===== config.mk =====
export PLATFORM = asap7
export DESIGN_NAME = mem_arbiter
export DESIGN_NICKNAME = d
export VERILOG_FILES = /design/src/rtl/mem_arb_pkg.sv /design/src/rtl/rr_arb2.sv /design/src/rtl/mem_arbiter.sv
export SDC_FILE = /design/constraint.sdc
export NUM_CORES = 1
export LEC_CHECK = 0
export BUFFER_PORTS_ARGS = -buffer_cell BUFx3_ASAP7_75t_R
export CAP_MARGIN = 10
export CORE_ASPECT_RATIO = 1.4
export CORE_UTILIZATION = 40
export CORNER = TC
export DETAILED_ROUTE_END_ITERATION = 7
export GPL_TIMING_DRIVEN = 0
export PLACE_DENSITY = 0.82
export SYNTH_ARGS = -nofsm -noshare
export SYNTH_HDL_FRONTEND = slang
export SYNTH_SLANG_ARGS = --single-unit

===== constraint.sdc =====
# times in ps, capacitances in fF
create_clock -name clk -period 320 [get_ports clk]
set_input_delay 16 -clock clk [delete_from_list [all_inputs] [get_ports clk]]
set_output_delay 16 -clock clk [all_outputs]
set_load 2 [all_outputs]

===== src/rtl/mem_arb_pkg.sv =====
// Shared types and constants for the fetch/LSU memory arbiter.
package mem_arb_pkg;

  typedef enum logic [1:0] {
    IDLE     = 2'd0,
    WAIT_GNT = 2'd1,
    WAIT_RSP = 2'd2
  } state_e;

  localparam logic REQ_IFETCH = 1'b0;
  localparam logic REQ_DATA   = 1'b1;

  function automatic int unsigned strb_width(input int unsigned data_width);
    return data_width / 8;
  endfunction

endpackage


===== src/rtl/rr_arb2.sv =====
// Two-way round-robin picker: on a tie, the requester not granted last wins.
module rr_arb2
  import mem_arb_pkg::*;
(
  input  logic [1:0] valid,
  input  logic       last_grant,
  output logic [1:0] grant
);

  always_comb begin
    grant = valid;
    if (valid == 2'b11) begin
      grant = (last_grant == REQ_DATA) ? 2'b01 : 2'b10;
    end
  end

endmodule


===== src/rtl/mem_arbiter.sv =====
// Arbitrates ifetch/data requesters onto one req/gnt/rvalid memory port.
// Optional response timeout is enabled with MEM_ARB_TIMEOUT_EN.
module mem_arbiter
  import mem_arb_pkg::*;
#(
  parameter int unsigned ADDR_WIDTH = 32,
  parameter int unsigned DATA_WIDTH = 32,
  parameter int unsigned TIMEOUT    = 255
) (
  input  logic                                 clk,
  input  logic                                 rst_ni,
  input  logic [1:0]                           req_valid_i,
  output logic [1:0]                           req_ready_o,
  input  logic [2*ADDR_WIDTH-1:0]              req_addr_i,
  input  logic [1:0]                           req_we_i,
  input  logic [2*DATA_WIDTH-1:0]              req_wdata_i,
  input  logic [2*strb_width(DATA_WIDTH)-1:0]  req_wstrb_i,
  output logic [1:0]                           rsp_valid_o,
  output logic [DATA_WIDTH-1:0]                rsp_rdata_o,
  output logic                                 mem_req_o,
  output logic                                 mem_we_o,
  output logic [ADDR_WIDTH-1:0]                mem_addr_o,
  output logic [DATA_WIDTH-1:0]                mem_wdata_o,
  output logic [strb_width(DATA_WIDTH)-1:0]    mem_wstrb_o,
  input  logic                                 mem_gnt_i,
  input  logic                                 mem_rvalid_i,
  input  logic [DATA_WIDTH-1:0]                mem_rdata_i,
  output logic                                 err_o
);

  localparam int unsigned SW = strb_width(DATA_WIDTH);

  state_e                state_q, state_d;
  logic                  last_grant_q, last_grant_d;
  logic                  owner_q, owner_d;
  logic                  we_q, we_d;
  logic [ADDR_WIDTH-1:0] addr_q, addr_d;
  logic [DATA_WIDTH-1:0] wdata_q, wdata_d;
  logic [SW-1:0]         wstrb_q, wstrb_d;
  logic                  mem_req_q, mem_req_d;
  logic [1:0]            rsp_valid_q, rsp_valid_d;
  logic [DATA_WIDTH-1:0] rsp_rdata_q, rsp_rdata_d;
  logic                  err_q, err_d;
  logic [1:0]            grant;
  logic                  sel;
  logic                  handshake;
  logic                  timeout_c;

  rr_arb2 u_rr_arb2 (
    .valid      (req_valid_i),
    .last_grant (last_grant_q),
    .grant      (grant)
  );

  // Accept is combinational so a request can be taken in the cycle it appears.
  assign req_ready_o = (state_q == IDLE) ? grant : 2'b00;
  assign handshake   = |(req_valid_i & req_ready_o);
  assign sel         = grant[REQ_DATA];

`ifdef MEM_ARB_TIMEOUT_EN
  localparam int unsigned CNT_W = $clog2(TIMEOUT + 1);
  logic [CNT_W-1:0] cnt_q, cnt_d;

  assign timeout_c = (state_q == WAIT_RSP) && !mem_rvalid_i &&
                     (cnt_q == CNT_W'(TIMEOUT - 1));

  always_ff @(posedge clk or negedge rst_ni) begin
    if (!rst_ni) cnt_q <= '0;
    else         cnt_q <= cnt_d;
  end
`else
  logic unused_timeout;
  assign unused_timeout = |32'(TIMEOUT);
  assign timeout_c      = 1'b0;
`endif

  // Next-state and next-output logic.
  always_comb begin
    state_d      = state_q;
    last_grant_d = last_grant_q;
    owner_d      = owner_q;
    we_d         = we_q;
    addr_d       = addr_q;
    wdata_d      = wdata_q;
    wstrb_d      = wstrb_q;
    rsp_valid_d  = 2'b00;
    rsp_rdata_d  = rsp_rdata_q;
    err_d        = err_q;
`ifdef MEM_ARB_TIMEOUT_EN
    cnt_d        = cnt_q;
`endif

    // A response with no transaction outstanding is a protocol error.
    if (mem_rvalid_i && (state_q != WAIT_RSP)) err_d = 1'b1;

    unique case (state_q)
      IDLE: begin
        if (handshake) begin
          owner_d      = sel;
          last_grant_d = sel;
          we_d         = sel ? req_we_i[1] : req_we_i[0];
          addr_d       = sel ? req_addr_i[2*ADDR_WIDTH-1:ADDR_WIDTH] : req_addr_i[ADDR_WIDTH-1:0];
          wdata_d      = sel ? req_wdata_i[2*DATA_WIDTH-1:DATA_WIDTH] : req_wdata_i[DATA_WIDTH-1:0];
          wstrb_d      = sel ? req_wstrb_i[2*SW-1:SW] : req_wstrb_i[SW-1:0];
          state_d      = WAIT_GNT;
        end
      end
      WAIT_GNT: begin
        if (mem_gnt_i) begin
          state_d = WAIT_RSP;
`ifdef MEM_ARB_TIMEOUT_EN
          cnt_d   = '0;
`endif
        end
      end
      WAIT_RSP: begin
`ifdef MEM_ARB_TIMEOUT_EN
        cnt_d = CNT_W'(cnt_q + 1'b1);
`endif
        if (mem_rvalid_i) begin
          rsp_rdata_d = mem_rdata_i;
          rsp_valid_d = owner_q ? 2'b10 : 2'b01;
          state_d     = IDLE;
        end else if (timeout_c) begin
          rsp_rdata_d = '0;
          rsp_valid_d = owner_q ? 2'b10 : 2'b01;
          err_d       = 1'b1;
          state_d     = IDLE;
        end
      end
      default: state_d = IDLE;
    endcase

    mem_req_d = (state_d == WAIT_GNT);
  end

  always_ff @(posedge clk or negedge rst_ni) begin
    if (!rst_ni) begin
      state_q      <= IDLE;
      last_grant_q <= REQ_DATA;
      owner_q      <= REQ_IFETCH;
      we_q         <= 1'b0;
      addr_q       <= '0;
      wdata_q      <= '0;
      wstrb_q      <= '0;
      mem_req_q    <= 1'b0;
      rsp_valid_q  <= 2'b00;
      rsp_rdata_q  <= '0;
      err_q        <= 1'b0;
    end else begin
      state_q      <= state_d;
      last_grant_q <= last_grant_d;
      owner_q      <= owner_d;
      we_q         <= we_d;
      addr_q       <= addr_d;
      wdata_q      <= wdata_d;
      wstrb_q      <= wstrb_d;
      mem_req_q    <= mem_req_d;
      rsp_valid_q  <= rsp_valid_d;
      rsp_rdata_q  <= rsp_rdata_d;
      err_q        <= err_d;
    end
  end

  assign mem_req_o   = mem_req_q;
  assign mem_we_o    = we_q;
  assign mem_addr_o  = addr_q;
  assign mem_wdata_o = wdata_q;
  assign mem_wstrb_o = wstrb_q;
  assign rsp_valid_o = rsp_valid_q;
  assign rsp_rdata_o = rsp_rdata_q;
  assign err_o       = err_q;

endmodule

==> metrics.md, run 1 <==
| Metric | Value |
|---|---|
| Antenna Nets Post-Route | `0` |
| Rel. slew slack | `approximately 66%` |
| Placer Congestion | `approximately 0.57` |
| DR WL M3 | `roughly 1.6 mm` |
| Worst VDD drop | `slightly below 7 mV` |
| Mapped cell area | `between 70 and 80 um^2` |
| Layout Nets | `1507` |
| Non-filler cells, final | `1458` |
| Post-synthesis sequential area ratio | `51.7%` |
| Fillers | `roughly 780` |
| Ant. Diodes | `0` |
| Status | `complete, no violations` |
| Final period utilization | `roughly 93%` |
| Critical R2R Launch | `last_grant_q$_DFFE_PN1P_` |
| Sw frac | `between 30% and 40%` |
| Clk sinks | `108` |
| Synth top area share | `between 50% and 60%` |
| Final Setup Violations | `0` |
| Psw | `between 0.9 and 1 mW` |
| Worst setup SP type | `register` |
| CP Capture Type | `output pin` |
| Count leader, synth | `INVx1` |
| Initial core utilization | `between 40 and 50%` |
| Finished Core Util | `73.0%` |
| Synthesized-area fraction occupied by adder cells | `0%` |
| H-tree depth | `3` |
| Power share of the clock group | `7.5%` |
| GRT Overall Usage | `about an eighth` |
| Hold_sp | `req_addr_i[61]` |
| Avg Inst Size Synth | `between 0.1 and 0.15 um^2` |
| Core region area | `between 150 and 200 um^2` |
| R2R Path End | `mem_addr_o[2]$_DFFE_PN0P_` |
| CP arrival | `between 200 and 300 ps` |
| FF-to-FF path depth | `6` |
| DP Wirelength | `1.71 mm` |
| Setup TNS Final | `0 ps` |
| Cell taking the most area after synthesis | `DFFASRHQNx1` |
| Largest net degree at the start of global routing | `46` |
| Worst hold path class | `input port to register` |
| Tmin final | `roughly 300 ps` |
| CTS Buf Count | `9` |
| Top cells by count, synth | `INVx1 (110), DFFASRHQNx1 (108), AO21x1 (102)` |
| DRC | `0` |
| Xor and xnor area share after synthesis | `0%` |
| Layout area overhead | `79.7%` |
| Grt total ovfl | `0` |
| Skew final | `~4.4 ps` |
| Synth cell types | `19` |
| Simple-gate share of the synthesized area | `12.8%` |
| PwrDens | `about 19000 mW/mm^2` |
| Routed length per instance | `approximately 2 um` |
| Least-Margin Pin Slew | `about 110 ps` |
| Initial detailed-routing violation count | `~120` |
| RSZ-0062 raised after global routing | `false` |
| FMAX | `~3400 MHz` |
| Die Y | `18.6 um` |
| Final hold viol count | `0` |
| Endpoint with the worst hold slack | `mem_addr_o[29]$_DFFE_PN0P_` |
| Top Metal Used | `M5` |
| Cell area after layout | `around 140 um^2` |
| Total Wirelength | `roughly 2.9 mm` |
| Syn Inst Count | `about 550` |
| Via-to-Cell Ratio | `approximately 5.9` |
| DR vias | `approximately 8600` |
| Resized cells post-CTS | `0` |
| Compound-Gate Fraction of Synth Area | `approximately 25%` |
| Vias in the first global route | `between 7000 and 8000` |
| Pre-antenna DRT Iters | `2` |
| Combinational share of power | `just over 60%` |
| CTS clk-pin slew, worst paths | `31 ps` |
| Cell Count Post-Placement | `1060` |
| Sequential Power Share | `a little under a third` |
| Critical Path Fanout Max | `10` |
| WHS | `7.30 ps` |
| Clock buffer depth | `2` |
| Pwr Total | `between 2 and 3 mW` |
| M4 WL post-DR | `approximately 310 um` |
| Die area | `approximately 260 um^2` |
| M2 wire length | `slightly above 800 um` |
| IO Pins | `283` |
| # rows | `between 60 and 70` |
| #FFs+latches synth | `108` |
| Hold path depth | `4` |
| Max-slew violations | `0` |
| Worst reg-to-reg setup slack | `roughly 29 ps` |
| Top post-synthesis cells by area | `DFFASRHQNx1 (52%), OA22x2 (13%), AO21x1 (11%)` |
| Cell Area, Placed | `roughly 110 um^2` |
| Post-synth ARST share | `100%` |
| Worst Setup Slack, final | `23.1 ps` |
| Fraction of layout cells with a size suffix above 1 | `between 60% and 70%` |
| Syn. warnings | `1` |
| Largest family of logic cells by synthesized area | `compound AO/OA/AOI/OAI gates` |
| Worst EP required | `about 300 ps` |
| Port bufs | `roughly 280` |
| Critical path type | `register to output pin` |
| Worst skew pair latency | `between 60 and 70 ps` |
| Prevailing post-synth register cell | `DFFASRHQNx1` |
| Max cap viols | `0` |
| Pleak | `110 nW` |
| TritonCTS clock tree | `built` |
| Internal power | `1.71 mW` |
| First-pass GRT wire length | `roughly 3.8 mm` |
| Clk root buf | `BUFx4` |
| Chip width | `between 10 and 15 um` |
| Dpl ws | `roughly 60 ps` |
[timing repair]
item,4_1_cts,5_1_grt
hold buffers,216,166
setup buffers,0,0
hold endpoints to repair,127,70
[registers in the layout, summed over array words and instances (netlist names)]
name / count
owner_q: 1
rsp_valid_o: 2
state_q: 2
rsp_rdata_o: 32
mem_addr_o: 32
mem_wdata_o: 32
mem_we_o: 1
last_grant_q: 1
err_o: 1
mem_wstrb_o: 4
[layout make-up]
class | count | area (um^2) | area share [%]
tap | 122 | 3.56 | 2.50
multi-input combinational | 292 | 29.9 | 21.0
clock inverter | 6 | 0.481 | 0.338
tie | 108 | 4.72 | 3.32
sequential | 108 | 40.9 | 28.8
buffer | 36 | 3.46 | 2.43
clock buffer | 10 | 0.991 | 0.697
inverter | 110 | 4.81 | 3.38
timing repair buffer | 666 | 53.4 | 37.5
[cells by family after synthesis]
kind of cell,count (synthesis)
flops,108
compound gates,178
buf+inv,146
other cells,1
simple gates,114
[metal layers]
layer  track usage, %  up-vias
M1                  -     3211
M2               21.6     4427
M3               25.3      788
M4               4.60      211
M5               6.34        0
M6                  0        0
M7                  0        -
[critical path, stage by stage (launching register included)]
cell and delay (ps):
DFFASRHQNx1 81, OA21x2 32, BUFx3 25, BUFx3 31, AND2x4 24, BUFx3 19
[cells in the final DEF, fill, tap and decap left out]
master and instances:
BUFx2 402, BUFx3 289, INVx1 110, DFFASRHQNx1 108, TIEHIx1 108, AO21x1 102
AND2x2 73, OA22x2 69, NOR2x1 31, BUFx6f 10, BUFx4 9, INVx3 4
NAND2x1 3, OA21x2 3, OAI21x1 3, AND3x1 2, AND2x4 2, BUFx24 2
OR3x1 1, AND3x2 1, OR4x1 1, OAI22x1 1, INVx5 1, INVx4 1
[power groups by stage]
stage	combinational, mW	clock, mW	sequential (mW)
after floorplan	0.850	0	0.796
after global placement	1.29	0	0.804
after detailed placement	1.30	0	0.806
after CTS	1.51	0.204	0.793
after global routing	1.71	0.214	0.808
final	1.66	0.200	0.799
[worst max path at each step]
stage	startpoint	to	slack (ps)	cells past startpoint
floorplan	state_q[0]$_DFF_PN0_	mem_addr_o[0]$_DFFE_PN0P_	91	5
global route	last_grant_q$_DFFE_PN1P_	req_ready_o[1]	10	5
CTS	last_grant_q$_DFFE_PN1P_	req_ready_o[1]	17	5
global placement	state_q[0]$_DFF_PN0_	mem_addr_o[6]$_DFFE_PN0P_	62	5
finish	last_grant_q$_DFFE_PN1P_	req_ready_o[1]	23	5
detailed placement	state_q[0]$_DFF_PN0_	mem_wdata_o[30]$_DFFE_PN0P_	61	5
Note: power is estimated with default switching activity, not from simulation.
==> inputs of run 2 (changes only) <==
--- a/config.mk
+++ b/config.mk
@@ -12,6 +12,7 @@
 export CORNER = TC
 export DETAILED_ROUTE_END_ITERATION = 7
 export GPL_TIMING_DRIVEN = 0
+export HOLD_SLACK_MARGIN = 10.0
 export PLACE_DENSITY = 0.82
 export SYNTH_ARGS = -nofsm -noshare
 export SYNTH_HDL_FRONTEND = slang
==> run 2 against run 1 <==
Against the previous run:
- clock power barely moved
- largest cell class unchanged
- total power rose by 0.68%
- fmax fell by 0.43%
- critical path type unchanged
- highest routed layer unchanged
==> metrics.md, run 2 (synthesis results as in run 1) <==
| Metric | Value |
|---|---|
| Status | `complete, no violations (unchanged)` |
| Clk sinks | `108 (unchanged)` |
| Worst hold path class | `input port to register (unchanged)` |
| Sw frac | `35.7% (was 35.5%)` |
| Layout Nets | `1534 (was 1507)` |
| Critical Path Fanout Max | `10 (unchanged)` |
| Critical path type | `register to output pin (unchanged)` |
| Internal power | `1.72 mW (was 1.71 mW)` |
| Worst path bufs/invs | `3 (unchanged)` |
| Die area | `259 um^2 (unchanged)` |
| Tmin final | `298 ps (was 297 ps)` |
| CP Capture Type | `output pin (unchanged)` |
| Commonest non-fill, non-tap cell in the layout | `BUFx2 (unchanged)` |
| Setup bufs post-CTS | `0 (unchanged)` |
| IO Pins | `283 (unchanged)` |
| Skew final | `4.95 ps (was 4.39 ps)` |
| Max cap viols | `0 (unchanged)` |
| FMAX | `3350 MHz (was 3370 MHz)` |
| Routed length per instance | `2.03 um (was 1.99 um)` |
| Resized cells post-CTS | `0 (unchanged)` |
| Power share of the clock group | `7.6% (was 7.5%)` |
| Combinational share of power | `62.5% (was 62.4%)` |
| Psw | `0.956 mW (was 0.943 mW)` |
| Ant. Diodes | `0 (unchanged)` |
| Critical-path top delay cell | `DFFASRHQNx1 (unchanged)` |
| Chip width | `13.9 um (unchanged)` |
| Largest net degree at the start of global routing | `46 (unchanged)` |
| Final Setup Violations | `0 (unchanged)` |
| M2 wire length | `841 um (was 816 um)` |
| Layout area overhead | `82.2% (was 79.7%)` |
| Die Y | `18.6 um (unchanged)` |
| DRC | `0 (unchanged)` |
| Setup TNS Final | `0 ps (unchanged)` |
| Placer Congestion | `0.566 (unchanged)` |
| First-pass GRT wire length | `3.85 mm (was 3.83 mm)` |
| Vias in the first global route | `7632 (was 7647)` |
| Hold Buf Count CTS | `216 (unchanged)` |
| Fillers | `771 (was 778)` |
| Initial detailed-routing violation count | `142 (was 123)` |
| Worst VDD drop | `7.00 mV (was 6.85 mV)` |
| Worst setup SP type | `register (unchanged)` |
| Initial core utilization | `40.6% (unchanged)` |
| Pre-antenna DRT Iters | `3 (was 2)` |
| Grt total ovfl | `0 (unchanged)` |
| DP Wirelength | `1.71 mm (unchanged)` |
| Least-Margin Pin Slew | `112 ps (was 110 ps)` |
| Pleak | `112 nW (was 110 nW)` |
| Antenna Nets Post-Route | `0 (unchanged)` |
| CTS Buf Count | `9 (unchanged)` |
| CP max stage delay | `81 ps (about the same)` |
| Clock buffer depth | `2 (unchanged)` |
| CTS clk-pin slew, worst paths | `34 ps (was 31 ps)` |
| Worst skew pair latency | `69 ps (was 68 ps)` |
| DR vias | `8945 (was 8637)` |
| Fraction of layout cells with a size suffix above 1 | `65.5% (was 64.8%)` |
| TritonCTS clock tree | `built (unchanged)` |
| Port bufs | `282 (unchanged)` |
| Final period utilization | `93.2% (was 92.8%)` |
| M4 WL post-DR | `318 um (was 308 um)` |
| Worst path most repeated cell | `BUFx3 (unchanged)` |
| CP arrival | `282 ps (was 281 ps)` |
| Final hold viol count | `0 (unchanged)` |
| # rows | `61 (unchanged)` |
| Top Metal Used | `M5 (unchanged)` |
| RSZ-0062 raised after global routing | `false (unchanged)` |
| Via-to-Cell Ratio | `6.02 (was 5.92)` |
| Crit-path cells | `OA21x2, BUFx3, BUFx3, AND2x4, BUFx3 (unchanged)` |
| H-tree depth | `3 (unchanged)` |
| Max-slew violations | `0 (unchanged)` |
| Total Wirelength | `3.02 mm (was 2.91 mm)` |
| WHS | `13.9 ps (was 7.30 ps)` |
| PwrDens | `18500 mW/mm^2 (was 18700 mW/mm^2)` |
| Rel. slew slack | `64.9% (was 65.5%)` |
| Crit path max-delay family | `flip-flops (unchanged)` |
| GRT Overall Usage | `11.9% (was 11.8%)` |
| DR WL M3 | `1.62 mm (was 1.57 mm)` |
| Sequential Power Share | `29.9% (was 30.1%)` |
| Clk root buf | `BUFx4 (unchanged)` |
| Worst EP required | `304 ps (about the same)` |
| Core region area | `195 um^2 (unchanged)` |
| Most frequent cells in the layout | `BUFx2 (429), BUFx3 (289), INVx1 (110), DFFASRHQNx1 (108), TIEHIx1 (108) (was BUFx2 (402), BUFx3 (289), INVx1 (110), DFFASRHQNx1 (108), TIEHIx1 (108))` |
-- run 2: changes by cell type in the layout (fill, tap and decap cells not counted) --
cell / before / now
BUFx2: 402 / 429
-- run 2: path summary, 6_finish.rpt --
check	from	end	slack, ps	cells past startpoint
max in group asynchronous	rst_ni	last_grant_q$_DFFE_PN1P_	256	5
min in group asynchronous	rst_ni	mem_wstrb_o[0]$_DFFE_PN0P_	15	5
hold / removal	mem_rdata_i[1]	rsp_rdata_o[1]$_DFFE_PN0P_	14	5
setup / recovery	last_grant_q$_DFFE_PN1P_	req_ready_o[1]	22	5
setup reg to reg	last_grant_q$_DFFE_PN1P_	mem_addr_o[0]$_DFFE_PN0P_	34	6
hold reg to reg	err_o$_DFFE_PN0P_	err_o$_DFFE_PN0P_	57	1
-- run 2: through the flow --
stage	area [um^2]	total power [mW]	instances	setup slack (ps)	util (%)
floorplan	83.8	1.65	654	90.8	-
global placement	112	2.09	1058	62.2	57.5
detailed placement	113	2.11	1060	60.6	58.0
CTS	130	2.50	1292	16.6	66.8
global route	144	2.75	1485	10.8	74.0
finish	144	2.67	1485	21.9	74.0
-- run 2: power groups by stage --
stage | Sequential [mW] | Clock, mW | Combinational, mW
2_1_floorplan | 0.796 | 0 | 0.850
3_3_place_gp | 0.804 | 0 | 1.29
3_5_place_dp | 0.806 | 0 | 1.30
4_1_cts | 0.793 | 0.204 | 1.50
5_1_grt | 0.808 | 0.214 | 1.73
6_report | 0.800 | 0.202 | 1.67
-- run 2: cell type report --
class | count | area [um^2] | area share, %
repair buffers | 693 | 55.4 | 38.4
multi-input cells | 292 | 29.9 | 20.7
well taps | 122 | 3.56 | 2.47
plain buffers | 36 | 3.46 | 2.40
tie cells | 108 | 4.72 | 3.28
flip-flops and latches | 108 | 40.9 | 28.4
clock inverters | 6 | 0.481 | 0.334
inverters | 110 | 4.81 | 3.34
clock buffers | 10 | 0.991 | 0.687
-- run 2: routing by layer --
| layer | track usage (%) | vias up |
|---|---|---|
| M1 | - | 3265 |
| M2 | 21.8 | 4630 |
| M3 | 25.2 | 818 |
| M4 | 4.69 | 232 |
| M5 | 6.64 | 0 |
| M6 | 0 | 0 |
| M7 | 0 | - |
-- run 2: worst register-to-register path, delay by kind of cell (launching register included) --
kind,cells,stage delay (ps)
buffers and inverters,3,90
AND/OR/NAND/NOR,1,28
AO/OA/AOI/OAI,2,70
flip-flops,1,81
==> inputs of run 3 (changes only) <==
--- a/config.mk
+++ b/config.mk
@@ -13,7 +13,10 @@
 export DETAILED_ROUTE_END_ITERATION = 7
 export GPL_TIMING_DRIVEN = 0
 export HOLD_SLACK_MARGIN = 10.0
-export PLACE_DENSITY = 0.82
+export PLACE_DENSITY = 0.81
+export SKIP_CTS_REPAIR_TIMING = 1
 export SYNTH_ARGS = -nofsm -noshare
 export SYNTH_HDL_FRONTEND = slang
+export SYNTH_HIERARCHICAL = 1
+export SYNTH_MINIMUM_KEEP_SIZE = 0
 export SYNTH_SLANG_ARGS = --single-unit
==> run 3 against run 2 <==
Against the previous run:
- clock skew fell by 0.38 ps
- via count shrank 5.8%
- non-clock buffer count decreased by 162
- synthesized area increased by 5.4%
- final cell count decreased by 6.0%
- critical path depth is 5 higher
- register-to-register slack got worse by 7 ps
- largest power group unchanged
- the run now ends with negative hold slack unresolved
- sequential share of layout area is 1.6 points higher
- fmax is 1.8% higher
- first-iteration DRC count increased by 30%
==> metrics.md, run 3 <==
| Metric | Value |
|---|---|
| Layout area overhead | `63.7% (was 82.2%)` |
| DRC | `0 (unchanged)` |
| Ant. Diodes | `0 (unchanged)` |
| Placer Congestion | `0.614 (was 0.566)` |
| M2 wire length | `762 um (was 841 um)` |
| Final Setup Violations | `0 (unchanged)` |
| Commonest non-fill, non-tap cell in the layout | `BUFx3 (was BUFx2)` |
| Final hold viol count | `35 (was 0)` |
| Mapped cell area | `83.5 um^2 (was 79.2 um^2)` |
| Total Wirelength | `2.62 mm (was 3.02 mm)` |
| Most frequent cells in the layout | `BUFx3 (295), BUFx2 (264), AO21x1 (171), INVx1 (109) (was BUFx2 (429), BUFx3 (289), INVx1 (110), DFFASRHQNx1 (108), TIEHIx1 (108))` |
| Cell Area, Placed | `117 um^2 (was 113 um^2)` |
| Worst path most repeated cell | `BUFx2 (was BUFx3)` |
| Rel. slew slack | `68.1% (was 64.9%)` |
| Clk root buf | `BUFx4 (unchanged)` |
| Critical path type | `register to register (was register to output pin)` |
| Prevailing post-synth register cell | `DFFASRHQNx1 (unchanged)` |
| Synth cell types | `23 (was 19)` |
| Antenna Nets Post-Route | `0 (unchanged)` |
| Avg Inst Size Synth | `0.132 um^2 (was 0.145 um^2)` |
| Worst Setup Slack, final | `27.0 ps (was 21.9 ps)` |
| Post-synthesis sequential area ratio | `49.1% (was 51.7%)` |
| Syn Inst Count | `630 (was 547)` |
| Critical Path Fanout Max | `10 (unchanged)` |
| Worst setup SP type | `register (unchanged)` |
| WHS | `-19.7 ps (was 13.9 ps)` |
| Cell area after layout | `137 um^2 (was 144 um^2)` |
| DP Wirelength | `1.82 mm (was 1.71 mm)` |
| Syn. warnings | `33 (was 1)` |
| Final period utilization | `91.6% (was 93.2%)` |
| Top post-synthesis cells by area | `DFFASRHQNx1 (49%), AO21x1 (18%), OA21x2 (8.6%) (was DFFASRHQNx1 (52%), OA22x2 (13%), AO21x1 (11%))` |
| Initial core utilization | `40.4% (was 40.6%)` |
| Cell taking the most area after synthesis | `DFFASRHQNx1 (unchanged)` |
| CTS clk-pin slew, worst paths | `33 ps (was 34 ps)` |
| Pre-antenna DRT Iters | `4 (was 3)` |
| DR vias | `8424 (was 8945)` |
| Multi-input logic area | `33.2 um^2 (was 29.9 um^2)` |
| Status | `finished, violations left (was complete, no violations)` |
| Chip width | `14.2 um (was 13.9 um)` |
| Vias in the first global route | `6911 (was 7632)` |
| Setup TNS Final | `0 ps (unchanged)` |
| H-tree depth | `3 (unchanged)` |
| Max cap viols | `0 (unchanged)` |
| Port bufs | `282 (unchanged)` |
| Fillers | `961 (was 771)` |
| RSZ-0062 raised after global routing | `false (unchanged)` |
| Worst VDD drop | `5.76 mV (was 7.00 mV)` |
| TritonCTS clock tree | `built (unchanged)` |
| Post-synth ARST share | `100% (unchanged)` |
| First-pass GRT wire length | `3.41 mm (was 3.85 mm)` |
| Worst skew pair latency | `69 ps (about the same)` |
| Critical-path top delay cell | `DFFASRHQNx1 (unchanged)` |
| Via-to-Cell Ratio | `6.03 (was 6.02)` |
| Initial detailed-routing violation count | `184 (was 142)` |
| Max-slew violations | `0 (unchanged)` |
| Pleak | `109 nW (was 112 nW)` |
| IO Pins | `283 (unchanged)` |
| Area taken by flip-flops and latches | `40.9 um^2 (unchanged)` |
| Tmin final | `293 ps (was 298 ps)` |
| Clock buffer depth | `2 (unchanged)` |
| Worst EP required | `373 ps (was 304 ps)` |
| CP max stage delay | `61 ps (was 81 ps)` |
| Grt total ovfl | `0 (unchanged)` |
| CP Capture Type | `register (was output pin)` |
| FMAX | `3410 MHz (was 3350 MHz)` |
| Worst hold path class | `input port to register (unchanged)` |
| M4 WL post-DR | `359 um (was 318 um)` |
| Die Y | `19.1 um (was 18.6 um)` |
| CTS Buf Count | `9 (unchanged)` |
| Dpl ws | `64.5 ps (was 60.6 ps)` |
| CP arrival | `346 ps (was 282 ps)` |
| Fraction of layout cells with a size suffix above 1 | `57.5% (was 65.5%)` |
| #FFs+latches synth | `108 (unchanged)` |
| GRT Overall Usage | `9.91% (was 11.9%)` |
| Largest net degree at the start of global routing | `46 (unchanged)` |
| Crit-path cells | `INVx1, AOI21x1, BUFx6f, INVx4, BUFx6f, BUFx2, AO21x1, BUFx2, OA21x2, BUFx2 (was OA21x2, BUFx3, BUFx3, AND2x4, BUFx3)` |
| Core region area | `207 um^2 (was 195 um^2)` |
| Non-filler cells, final | `1396 (was 1485)` |
| Failing checks | `negative hold slack` |
| DR WL M3 | `1.34 mm (was 1.62 mm)` |
| Routed length per instance | `1.88 um (was 2.03 um)` |
| Die area | `271 um^2 (was 259 um^2)` |
| Least-Margin Pin Slew | `102 ps (was 112 ps)` |
| PwrDens | `17800 mW/mm^2 (was 18500 mW/mm^2)` |
| Finished Core Util | `66.1% (was 74.0%)` |
| # rows | `63 (was 61)` |
| Layout Nets | `1441 (was 1534)` |
| Clk sinks | `108 (unchanged)` |
| Count leader, synth | `AO21x1 (was INVx1)` |
| Cell Count Post-Placement | `1147 (was 1060)` |
| Top cells by count, synth | `AO21x1 (171), INVx1 (109), DFFASRHQNx1 (108) (was INVx1 (110), DFFASRHQNx1 (108), AO21x1 (102))` |
| Skew final | `4.56 ps (was 4.95 ps)` |
| Synth top area share | `49.1% (was 51.7%)` |
## run 3: cell types whose count changed in the layout (fill, tap and decap cells not counted), moves of 6 or more
cell,before,now
AND4x1,0,32
AO21x1,102,171
BUFx2,429,264
BUFx3,289,295
NOR2x1,31,2
OA21x2,3,70
OA22x2,69,0
## run 3: cell families after synthesis
kind of cell / after synthesis / synth area share, %
other cells: 1 / 0.0524
simple gates: 112 / 12.5
compound gates: 247 / 27.4
flops: 108 / 49.1
buf+inv: 162 / 11.1
## run 3: path summary, 6_finish.rpt
check	from	endpoint	slack [ps]	depth (start not counted)
max in group asynchronous	rst_ni	mem_addr_o[19]$_DFFE_PN0P_	242	7
min in group asynchronous	rst_ni	rsp_rdata_o[11]$_DFFE_PN0P_	23	6
worst max register to register	last_grant_q$_DFFE_PN1P_	mem_addr_o[7]$_DFFE_PN0P_	27	10
worst min-delay path	req_wdata_i[3]	mem_wdata_o[3]$_DFFE_PN0P_	-20	3
worst min register to register	err_o$_DFFE_PN0P_	err_o$_DFFE_PN0P_	55	1
worst max-delay path	last_grant_q$_DFFE_PN1P_	mem_addr_o[7]$_DFFE_PN0P_	27	10
## run 3: through the flow
stage	power (mW)	hold WS, ps
finish	2.43	-19.7
floorplan	1.64	-10.7
CTS	2.31	-52.7
detailed placement	2.10	28.6
global route	2.51	-22.5
global placement	2.09	42.3
## run 3: metal layers
| metal | vias to the layer above | track usage (%) |
|---|---|---|
| M1 | 3213 | - |
| M2 | 4295 | 19.8 |
| M3 | 730 | 20.2 |
| M4 | 180 | 4.47 |
| M5 | 4 | 4.18 |
| M6 | 2 | 0 |
| M7 | - | 0 |
## run 3: layout make-up
cell class / instances / area share, %
buffer: 50 / 3.13
clock buffer: 9 / 0.673
clock inverter: 7 / 0.971
inverter: 112 / 3.64
multi-input combinational: 359 / 24.3
sequential: 108 / 30.0
tap: 126 / 2.69
tie: 108 / 3.46
timing repair buffer: 517 / 31.1
## run 3: power breakdown
group / leakage, nW / total (mW) / switching, mW / internal, mW
Clock: 1.92 / 0.212 / 0.147 / 0.0648
Sequential: 19.4 / 0.736 / 0.0599 / 0.676
Combinational: 87.4 / 1.48 / 0.685 / 0.798
## run 3: critical path, delay by kind of cell, from the launching register on
kind	cells	cell delay (ps)
AO/OA/AOI/OAI	3	60
buffers and inverters	7	149
flip-flops	1	61
